File: src/rtl/quiz_inverse_solver.sv
// Inverse power-scale-fold solver: finds the first (A,B) in 0..3 x 0..3 with fold(A * x^B) == target.
// Latency: start edge is cycle 0, candidate idx evaluated in cycle idx+1, done high in cycle k+2 (k = last idx).
// Backpressure: none; start is only accepted in IDLE and is silently dropped while busy or done.
//
// Ports:
//   clk, rst            - clock, synchronous active-high reset
//   start, target, x    - request pulse plus value to invert and base (latched on accepted start)
//   busy, done          - scanning indicator, one-cycle result-valid pulse
//   found, a_out, b_out - first match flag and its coefficient/exponent (held until next start)
//   match_count         - number of matching pairs seen in the scan

module quiz_inverse_solver #(
   parameter bit STOP_ON_FIRST = 1'b1
) (
   input  logic       clk,
   input  logic       rst,
   input  logic       start,
   input  logic [7:0] target,
   input  logic [3:0] x,
   output logic       busy,
   output logic       done,
   output logic       found,
   output logic [1:0] a_out,
   output logic [1:0] b_out,
   output logic [4:0] match_count
);

   typedef enum logic [1:0] {
      IDLE = 2'd0,
      EVAL = 2'd1,
      DONE = 2'd2
   } state_t;

   state_t      state;
   state_t      state_nxt;

   logic [7:0]  tgt_q;
   logic [3:0]  x_q;
   logic [11:0] p;
   logic [1:0]  a_cnt;
   logic [1:0]  b_cnt;

   logic [13:0] v;
   logic [13:0] v_m1;
   logic [13:0] rem;
   logic [7:0]  fold_v;
   logic        hit;
   logic        last;
   logic [15:0] p_next;

   // Forward datapath for the current candidate. v never exceeds 3*15^3 = 10125,
   // so 14 bits hold it exactly. fold maps 1..255 onto itself and wraps every 255 above.
   always_comb begin
      v      = 14'(a_cnt) * 14'(p);
      v_m1   = v - 14'd1;
      rem    = v_m1 % 14'd255;
      fold_v = (v == 14'd0) ? 8'd0 : (rem[7:0] + 8'd1);
      hit    = (fold_v == tgt_q);
      last   = ((a_cnt == 2'd3) && (b_cnt == 2'd3)) || (STOP_ON_FIRST && hit);
      // Only the low 12 bits are kept; the product after B = 3 is never used.
      p_next = 16'(p) * 16'(x_q);
   end

   always_comb begin
      state_nxt = state;
      busy      = 1'b0;
      done      = 1'b0;
      case (state)
         IDLE: begin
            if (start) state_nxt = EVAL;
         end
         EVAL: begin
            busy = 1'b1;
            if (last) state_nxt = DONE;
         end
         DONE: begin
            done      = 1'b1;
            state_nxt = IDLE;
         end
         default: state_nxt = IDLE;
      endcase
   end

   always_ff @(posedge clk) begin
      if (rst) begin
         state       <= IDLE;
         tgt_q       <= 8'd0;
         x_q         <= 4'd0;
         p           <= 12'd1;
         a_cnt       <= 2'd0;
         b_cnt       <= 2'd0;
         found       <= 1'b0;
         a_out       <= 2'd0;
         b_out       <= 2'd0;
         match_count <= 5'd0;
      end else begin
         state <= state_nxt;
         case (state)
            IDLE: begin
               if (start) begin
                  tgt_q       <= target;
                  x_q         <= x;
                  p           <= 12'd1;
                  a_cnt       <= 2'd0;
                  b_cnt       <= 2'd0;
                  found       <= 1'b0;
                  a_out       <= 2'd0;
                  b_out       <= 2'd0;
                  match_count <= 5'd0;
               end
            end
            EVAL: begin
               if (hit) begin
                  match_count <= match_count + 5'd1;
                  // found doubles as the "first match already captured" flag.
                  if (!found) begin
                     found <= 1'b1;
                     a_out <= a_cnt;
                     b_out <= b_cnt;
                  end
               end
               a_cnt <= a_cnt + 2'd1;
               if (a_cnt == 2'd3) begin
                  p     <= p_next[11:0];
                  b_cnt <= b_cnt + 2'd1;
               end
            end
            default: ;
         endcase
      end
   end

endmodule

File: config.mk
export PLATFORM = asap7
export DESIGN_NAME = quiz_inverse_solver
export DESIGN_NICKNAME = d
export VERILOG_FILES = /design/src/rtl/quiz_inverse_solver.sv
export SDC_FILE = /design/constraint.sdc
export NUM_CORES = 1
export LEC_CHECK = 0
export BUFFER_PORTS_ARGS = -buffer_cell BUFx3_ASAP7_75t_R
export CORE_ASPECT_RATIO = 0.6
export CORE_MARGIN = 3
export CORE_UTILIZATION = 44
export CORNER = TC
export DETAILED_ROUTE_END_ITERATION = 16
export GPL_TIMING_DRIVEN = 0
export PLACE_DENSITY = 0.6
export SLEW_MARGIN = 25
export SYNTH_ARGS = -nofsm -noshare
export SYNTH_HDL_FRONTEND = slang
export SYNTH_SLANG_ARGS = --single-unit
File: constraint.sdc
# times in ps, capacitances in fF
create_clock -name clk -period 1890 [get_ports clk]
set_input_delay 0 -clock clk [delete_from_list [all_inputs] [get_ports clk]]
set_output_delay 0 -clock clk [all_outputs]
set_load 2 [all_outputs]
==> results of run 1 <==
-- worst max-delay path: cells and delay by family, from the launching register on --
family          cells  cell delay (ps)
flops               1               72
buf+inv             6              159
xor+xnor            2               96
compound gates     15              560
simple gates        9              380
-- final cells by class --
type	instances	area, µm²
clock inverters	2	0.175
fillers	1198	113
multi-input cells	717	82.7
plain buffers	45	4.07
well taps	84	2.45
inverters	52	2.29
clock buffers	6	0.627
repair buffers	57	4.53
flip-flops and latches	40	11.7
-- sequential cells by signal (all words and copies together) (netlist names) --
| signal | cells |
|---|---|
| b_cnt | 2 |
| a_out | 2 |
| tgt_q | 8 |
| state | 2 |
| a_cnt | 2 |
| b_out | 2 |
| found | 1 |
| x_q | 4 |
| match_count | 5 |
| p | 12 |
-- stage by stage --
| step | instances | power [W] | hold slack [ps] | utilization [%] |
|---|---|---|---|---|
| after global routing | 1003 | 0.000112 | 0.898 | 49.1 |
| after floorplan | 854 | 0.0000835 | 16.7 | - |
| final | 1003 | 0.000108 | 4.33 | 49.1 |
| after global placement | 964 | 0.0000912 | 34.6 | 47.7 |
| after CTS | 996 | 0.000107 | 0.172 | 48.9 |
| after detailed placement | 964 | 0.0000911 | 34.7 | 47.7 |
-- cell families after synthesis --
family / share of synthesized area, %
fa+ha+maj: 5.08
simple gates: 35.9
compound gates: 29.6
xor+xnor: 11.6
buf+inv: 6.31
flops: 11.6
-- report_power, final --
part	internal, W	switching, W	total (W)
Clock	0.00000633	0.00000969	0.0000160
Combinational	0.0000285	0.0000344	0.0000630
Sequential	0.0000269	0.00000165	0.0000286
-- worst paths after layout --
check,from,endpoint,slack (ps),cells after the start
max,p[3]$_SDFFE_PP0P_,a_out[0]$_SDFFE_PP0P_,600,32
min,target[7],tgt_q[7]$_SDFFE_PP0P_,4,4
max reg2reg,p[3]$_SDFFE_PP0P_,a_out[0]$_SDFFE_PP0P_,600,32
min reg2reg,b_cnt[0]$_SDFFE_PP0P_,b_cnt[1]$_SDFFE_PP0P_,72,2
-- routing by layer --
layer | track usage (%) | wire length (µm)
M7 | 0 | 0
M6 | 0 | 0
M5 | 0.495 | 22
M4 | 1.21 | 198
M3 | 8.83 | 889
M2 | 18.6 | 1210
-- cells in the final DEF, fill, tap and decap left out, types with 4 or more instances in the layout --
master / n
AO21x1: 62
AO21x2: 5
XNOR2x2: 44
AOI21x1: 25
FAx1: 18
AOI22x1: 5
DFFHQNx1: 40
BUFx4: 5
OAI21x1: 14
BUFx6f: 10
AO32x1: 7
OA21x2: 19
BUFx2: 64
OR3x1: 35
AO31x2: 9
OA211x2: 28
AND4x1: 13
AND2x2: 61
NOR2x1: 72
MAJx2: 11
XNOR2x1: 7
OA31x2: 11
OAI22x1: 8
AO22x1: 4
NAND3x1: 7
OR4x1: 24
AO221x1: 6
NOR3x1: 7
OR2x2: 35
INVx1: 51
AO211x2: 10
BUFx3: 27
OR5x1: 4
NAND2x1: 62
AOI211x1: 8
AND3x1: 44
XOR2x2: 20
AND5x1: 10
==> metrics.txt, run 1 <==
Tot GR Track Use=5.97%; fmax=775 MHz; CTS Hold Buffers Added=24; final hold viol count=0; area delta synth->final=7.73%; sequential fraction of the synthesis area=11.6%; Routed Antenna Nets=0; CP most frequent cell=BUFx6f; final setup margin=600 ps; Setup TNS Final=0 ps; count leader, synth=NOR2x1; DRT Pass-1 Iters=4; n_diodes=0; htree depth=2; CP endpoint kind=flop; TritonCTS clock tree=done; Final HPWL DP=1890 µm; Synth Net Count=887; Synth area leader=DFFHQNx1; Slew @ Worst Pin=107 ps; Crit Path Category=flop to flop; FFs w/ async S/R, synth=0%; CP max-delay cell=DFFHQNx1; Vias/cell=8.07; leakage=112 nW; Tmin final=1290 ps; Mapped Area=101 µm²; wire per inst=roughly 2.3 µm; CTS max path bufs=2; CP required=1947 ps; Critical Path AT=1347 ps; CTS clock-pin slew for the worst setup and hold paths=28 ps; synthesized area per cell=about 0.12 µm²; status=completed; Setup-failing EPs final=0; FF+latch count, synth=40; postcts setup bufs=0; Skew-Pair Late Insertion Delay=60 ps; synth top area cells=DFFHQNx1 12%, XNOR2x2 7.0%, NOR2x1 6.3%, AO21x1 5.4%, NAND2x1 5.4%; RSZ-0062 raised after global routing=no; Synth warnings=1; crit-path max cell delay=72 ps; max cap viols=0; final clock skew=4.20 ps; Worst slew margin=66.5%; pre-CTS setup slack=613 ps; crit-path max FO=10; clock sinks=40; post-synthesis cell count=between 800 and 900; final instance area=109 µm²; Iter 0 DRT Violations=250; gr ovfl total=0; Commonest cells post-synth=72 x NOR2x1, 62 x AO21x1, 62 x NAND2x1; share of cells above drive strength 1=a little over two fifths; CTS buffer count=5; post-synth top area share=11.6%; DRC viols=0; Power Density=991 nW/µm²; startpoint type of the worst setup path=flop; final WL=2320 µm; number of gates resized after CTS=0; Main synth FF type=DFFHQNx1; Area after DPL=105 µm²; vias post-DR=8094; Die Width=25.5 µm; final worst path period share=68.3%; CORE AREA=221 µm²; library cells used by synthesis=55; Root Driver=BUFx4; first-pass GRT wire length=3620 µm; Total Die Area=approximately 450 µm²; Starting Density=45.6%; Peak VDD IR=0.000497 V; Max Transition Viols Final=0; Placer Congestion=0.563; Die H=17.7 µm; Hold/Removal Path Class=primary input to flop; vias in the first global route=6736; largest net degree at the start of global routing=14; I/O Buffers=26; Post-layout nets=951; row count=between 40 and 50; IO Pins=27
(Power assumes the default switching activity.)
==> run 2, diff against run 1 <==
- clock period: 1890 -> 1195 ps (I/O delays scaled with it)
==> run 2 against run 1 <==
  * Worst hold slack got worse by 0.58 ps
  * Flip-flop and latch count unchanged
  * Count of clock-buffer cells in the layout unchanged
  * Via count is 6.1% higher
  * Combinational power increased by 75%
  * Critical path depth up 3
  * Design area up 6.6%
  * Sequential power up 58%
  * Die area did not move
  * Highest routed layer unchanged
==> metrics.txt, run 2 (same netlist as run 1, synthesis figures left out) <==
Crit Path Category=flop to flop; CTS clock-pin slew for the worst setup and hold paths=28 ps (about the same); n_diodes=0 (unchanged); Buf/Inv on CP=8 (+2); most common cell after layout, fill and taps aside=BUFx3; Tmin final=1175 ps (-116 ps); Vias/cell=8.03 (-0.48%); filler cell count=1218 (+1.7%); Hold/Removal Path Class=primary input to flop; DRC viols=0 (unchanged); Setup TNS Final=0 ps (unchanged); vias post-DR=8585 (+6.1%); CP required=1244 ps (-703 ps); Die H=17.7 µm (unchanged); wire per inst=2.28 µm (-1.6%); Reg2Reg Depth=35 (+9.4%); largest registers=p: 12 flops, tgt_q: 8 flops, match_count: 5 flops; crit-path max FO=9 (-1); Pint=0.000105 W (+71%); reg2reg setup slack=20 ps (-579 ps); CTS max path bufs=2 (unchanged); Placer Congestion=0.563 (unchanged); Critical Path AT=1223 ps (-124 ps); switch share=41.6% (-0.85 points); Starting Density=45.6% (unchanged); IO Pins=27 (unchanged); final WL=2440 µm (+4.9%); Clk pwr share=14.0% (-0.9 points); first-pass GRT wire length=3650 µm (+0.91%); Max Transition Viols Final=0 (unchanged); CP endpoint kind=flop; Slew @ Worst Pin=107 ps (-0.0555 ps); Iter 0 DRT Violations=294 (+18%); startpoint type of the worst setup path=flop; Power Density=1560 nW/µm² (+58%); crit-path max cell delay=59 ps (-12 ps); CORE AREA=221 µm² (unchanged); sequential fraction of design power=25.0% (-1.6 points); clock sinks=40 (unchanged); Root Driver=BUFx4; fmax=851 MHz (+9.8%); status=completed; Peak VDD IR=0.000795 V (+60%); area delta synth->final=14.8%; Skew-Pair Late Insertion Delay=61 ps (about the same); FF-to-FF End=b_out[1]$_SDFFE_PP0P_; DRT Pass-1 Iters=4 (unchanged); Placed Cells=964 (unchanged); Final Util=52.3% (+3.2 points); Sw Pwr=0.0000753 W (+65%); Total Die Area=453 µm² (unchanged); CP most frequent cell=BUFx6f; final worst path period share=98.3% (+30 points); Final HPWL DP=1890 µm (unchanged); FF/Latch Area=11.7 µm² (unchanged); Crit path max-delay family=compound AO/OA/AOI/OAI gates; final hold viol count=0 (unchanged); Die Width=25.5 µm (unchanged); TritonCTS clock tree=done; vias in the first global route=6820 (+1.2%); leakage=127 nW (+14%); Biggest register=p; Tot GR Track Use=6.03% (+0.059 points); Hold Crit Start=target[7]; share of cells above drive strength 1=46.9% (+5.2 points); Reg-to-Reg Start=a_cnt[0]$_SDFFE_PP0P_; Power Total=0.000181 W (+68%); Post-layout nets=1017 (+6.9%); final std cells w/o fill=1069 (+6.6%); Routed Antenna Nets=0 (unchanged); Hold Crit Depth=4 (unchanged); max cap viols=0 (unchanged); I/O Buffers=26 (unchanged); htree depth=2 (unchanged); Comb pwr share=61.0% (+2.4 points); row count=42 (unchanged); Worst slew margin=66.5% (about the same); multi-input logic area=83.7 µm² (+1.1%); final clock skew=4.64 ps (+0.444 ps); Setup-failing EPs final=0 (unchanged); CP max-delay cell=OR5x2; CTS buffer count=5 (unchanged); highest-count cells in the layout ignoring fill and taps=88 x BUFx3, 72 x NOR2x1, 62 x BUFx2; Endpoint, Worst Hold=tgt_q[7]$_SDFFE_PP0P_; gr ovfl total=0 (unchanged); largest net degree at the start of global routing=14 (unchanged); max reg flops=12 (unchanged)
run 2: cell types whose count changed in the layout (fill, tap and decap cells not counted), sizes merged:
cell and change:
BUF +66
run 2: area by class of cell:
type	count	area share, %
Sequential cell	40	10.1
Timing Repair Buffer	123	9.17
Clock inverter	2	0.151
Tap cell	84	2.12
Clock buffer	6	0.542
Buffer	45	3.60
Multi-Input combinational cell	717	72.3
Inverter	52	2.02
run 2: worst max path at each step:
| stage | cells after the start | end | from | slack, ps |
|---|---|---|---|---|
| after detailed placement | 31 | b_out[1]$_SDFFE_PP0P_ | p[3]$_SDFFE_PP0P_ | -82 |
| after global placement | 31 | b_out[1]$_SDFFE_PP0P_ | p[3]$_SDFFE_PP0P_ | -82 |
| final | 35 | b_out[1]$_SDFFE_PP0P_ | a_cnt[0]$_SDFFE_PP0P_ | 20 |
| after global routing | 35 | b_out[1]$_SDFFE_PP0P_ | a_cnt[0]$_SDFFE_PP0P_ | -3 |
| after floorplan | 33 | a_out[1]$_SDFFE_PP0P_ | a_cnt[1]$_SDFFE_PP0P_ | 13 |
| after CTS | 33 | b_out[1]$_SDFFE_PP0P_ | a_cnt[0]$_SDFFE_PP0P_ | 0.3 |
run 2: worst register-to-register path, delay by kind of cell, from the launching register on:
kind,cells,stage delay (ps)
DFF,1,58
xor gates and xnor gates,2,59
AOI/OAI and AO/OA,14,456
and+or+nand+nor,11,409
buffers and inverters,8,183
run 2: per-layer routing:
layer / wire length (µm) / global-route usage (%) / share of wire, % / up-vias
M1: - / - / - / 3275
M7: 0 / 0 / 0 / -
M3: 954 / 8.96 / 39 / 496
M6: 0 / 0 / 0 / 0
M4: 230 / 1.26 / 9.4 / 28
M2: 1230 / 18.7 / 50 / 4786
M5: 22 / 0.495 / 0.90 / 0
run 2: metrics by stage:
stage	area, µm²	hold slack [ps]	worst slack [ps]
2_1_floorplan	101	16.7	12.8
3_3_place_gp	105	34.6	-82.1
3_5_place_dp	105	34.7	-81.8
4_1_cts	110	0.172	0.345
5_1_grt	116	0.898	-2.80
6_report	116	3.75	20.1
run 2: power by group through the flow:
| stage | combinational [W] | sequential, W | clock, W |
|---|---|---|---|
| after floorplan | 0.0000856 | 0.0000464 | 0 |
| after global placement | 0.0000972 | 0.0000469 | 0 |
| after detailed placement | 0.0000972 | 0.0000469 | 0 |
| after CTS | 0.000101 | 0.0000451 | 0.0000257 |
| after global routing | 0.000115 | 0.0000453 | 0.0000271 |
| final | 0.000110 | 0.0000451 | 0.0000253 |
run 2: what timing repair did:
action | 4_1_cts | 5_1_grt
setup endpoints to repair | 12 | 10
hold buffers | 24 | 7
gates cloned | 0 | 2
pin swaps | 4 | 42
endpoints found under the hold margin | 21 | 7
setup buffers | 15 | 49
gates resized for setup | 9 | 20
==> run 3, diff against run 2 <==
- BUFFER_PORTS_ARGS: -buffer_cell BUFx3_ASAP7_75t_R -> -buffer_cell BUFx2_ASAP7_75t_R
==> run 3 against run 2 <==
  * Worst hold slack lost 3.5 ps
  * Final cell count decreased by 3.1%
  * Fmax up 0.40%
  * Critical path type unchanged
==> metrics.txt, run 3 (same netlist as run 1, synthesis figures left out) <==
Tot GR Track Use=5.89% (-0.14 points); DRT Pass-1 Iters=4 (unchanged); Hold/Removal Path Class=primary input to flop; IO Pins=27 (unchanged); CTS clock-pin slew for the worst setup and hold paths=27 ps (about the same); Crit path max-delay family=compound AO/OA/AOI/OAI gates; wire per inst=2.26 µm (-0.71%); final hold viol count=0 (unchanged); Post-layout nets=984 (-3.2%); reg2reg setup slack=25 ps (+5 ps); Setup-failing EPs final=0 (unchanged); Skew-Pair Late Insertion Delay=60 ps (about the same); Max Transition Viols Final=0 (unchanged); Worst slew margin=67.5% (+0.99 points); Final HPWL DP=1870 µm (-0.99%); most common cell after layout, fill and taps aside=BUFx2; max cap viols=0 (unchanged); CTS max path bufs=2 (unchanged); Peak VDD IR=0.00108 V (+36%); n_diodes=0 (unchanged); Power Total=0.000176 W (-2.6%); Biggest register=p; Total Die Area=453 µm² (unchanged); Die Width=25.5 µm (unchanged); RSZ-0062 raised after global routing=no; CORE AREA=221 µm² (unchanged); status=completed; CP required=1243 ps (about the same); Area after DPL=105 µm² (-0.36%); startpoint type of the worst setup path=flop; Buf/Inv on CP=8 (unchanged); Critical Path AT=1218 ps (-5 ps); CP max-delay cell=DFFHQNx1; Slew @ Worst Pin=104 ps (-3.18 ps); htree depth=2 (unchanged); largest registers=p: 12 flops, tgt_q: 8 flops, match_count: 5 flops; Starting Density=45.6% (unchanged); final clock skew=4.39 ps (-0.253 ps); fmax=855 MHz (+0.40%); first-pass GRT wire length=3580 µm (-2.2%); TritonCTS clock tree=done; Die H=17.7 µm (unchanged); vias post-DR=8289 (-3.4%); row count=42 (unchanged); CP endpoint kind=flop; crit-path max cell delay=72 ps (+12 ps); highest-count cells in the layout ignoring fill and taps=79 x BUFx2, 72 x NOR2x1, 60 x NAND2x1, 60 x AO21x1, 59 x AND2x2; I/O Buffers=26 (unchanged); CTS buffer count=5 (unchanged); max reg flops=12 (unchanged); Vias/cell=8.00 (-0.37%); final WL=2340 µm (-3.8%); final worst path period share=97.9% (-0.39 points); share of cells above drive strength 1=44.6% (-2.3 points); Crit Path Category=flop to flop; CP most frequent cell=BUFx6f; vias in the first global route=6782 (-0.56%); Iter 0 DRT Violations=114 (-61%); final instance area=112 µm² (-3.1%); Tmin final=1170 ps (-4.65 ps); Root Driver=BUFx4; gr ovfl total=0 (unchanged); Placer Congestion=0.562 (-0.16%); area delta synth->final=11.3%; crit-path max FO=10 (+1); DRC viols=0 (unchanged); Power Density=1570 nW/µm² (+0.48%); leakage=120 nW (-5.8%); Routed Antenna Nets=0 (unchanged); largest net degree at the start of global routing=14 (unchanged); clock sinks=40 (unchanged)
==> run 3: cell types whose count changed in the layout (fill, tap and decap cells not counted), sizes merged <==
cell | previous run | this run
BUF | 174 | 141
==> run 3: worst paths after layout <==
kind | startpoint | end | depth (start not counted)
worst min register to register | match_count[4]$_SDFFE_PP0P_ | match_count[4]$_SDFFE_PP0P_ | 2
worst min-delay path | rst | match_count[0]$_SDFFE_PP0P_ | 4
worst max register to register | a_cnt[1]$_SDFFE_PP0P_ | b_out[1]$_SDFFE_PP0P_ | 35
worst max-delay path | a_cnt[1]$_SDFFE_PP0P_ | b_out[1]$_SDFFE_PP0P_ | 35
==> run 3: through the flow <==
stage          std cells  hold WS (ps)  setup TNS (ps)  setup slack [ps]  util, %
2_1_floorplan        854          16.7               0              12.8        -
3_3_place_gp         964          36.0            -826             -85.3     47.5
3_5_place_dp         964          36.2            -757             -80.1     47.5
4_1_cts             1011         0.230               0              8.20     49.6
5_1_grt             1036        0.0906               0              1.78     50.7
6_report            1036         0.289               0              24.8     50.7
==> run 3: power by group <==
part	total (W)	switching, W	leakage (nW)	internal (W)
Clock	0.0000252	0.0000152	0.938	0.0000100
Combinational	0.000106	0.0000558	110	0.0000498
Sequential	0.0000452	0.00000262	8.86	0.0000425
Total	0.000176	0.0000735	120	0.000102
==> run 3: worst register-to-register path: cells and delay by family (launching register included) <==
family	cells	stage delay (ps)
compound gates	13	419
buf+inv	8	189
xor+xnor	3	110
simple gates	11	370
flops	1	72
==> run 3: layout make-up <==
class,count,area [µm²]
Fill cell,1187,109
Tap cell,84,2.45
Sequential cell,40,11.7
Clock inverter,2,0.175
Inverter,52,2.32
Timing Repair Buffer,90,7.45
Buffer,45,4.14
Clock buffer,6,0.627
Multi-Input combinational cell,717,83.3
==> run 3: what timing repair did <==
| action | in CTS | in global routing |
|---|---|---|
| setup endpoints to repair | 12 | 9 |
| gates resized for setup | 9 | 8 |
| hold buffers | 23 | 0 |
| setup buffers | 16 | 25 |
| hold endpoints to repair | 21 | 0 |
| pin swaps | 7 | 24 |
==> run 3: metal layers <==
| metal | global-route usage (%) | vias to the layer above | wire length (µm) |
|---|---|---|---|
| M1 | - | 3207 | - |
| M2 | 18.1 | 4622 | 1220 |
| M3 | 8.92 | 430 | 904 |
| M4 | 1.27 | 30 | 203 |
| M5 | 0.321 | 0 | 18 |
| M6 | 0 | 0 | 0 |
| M7 | 0 | - | 0 |
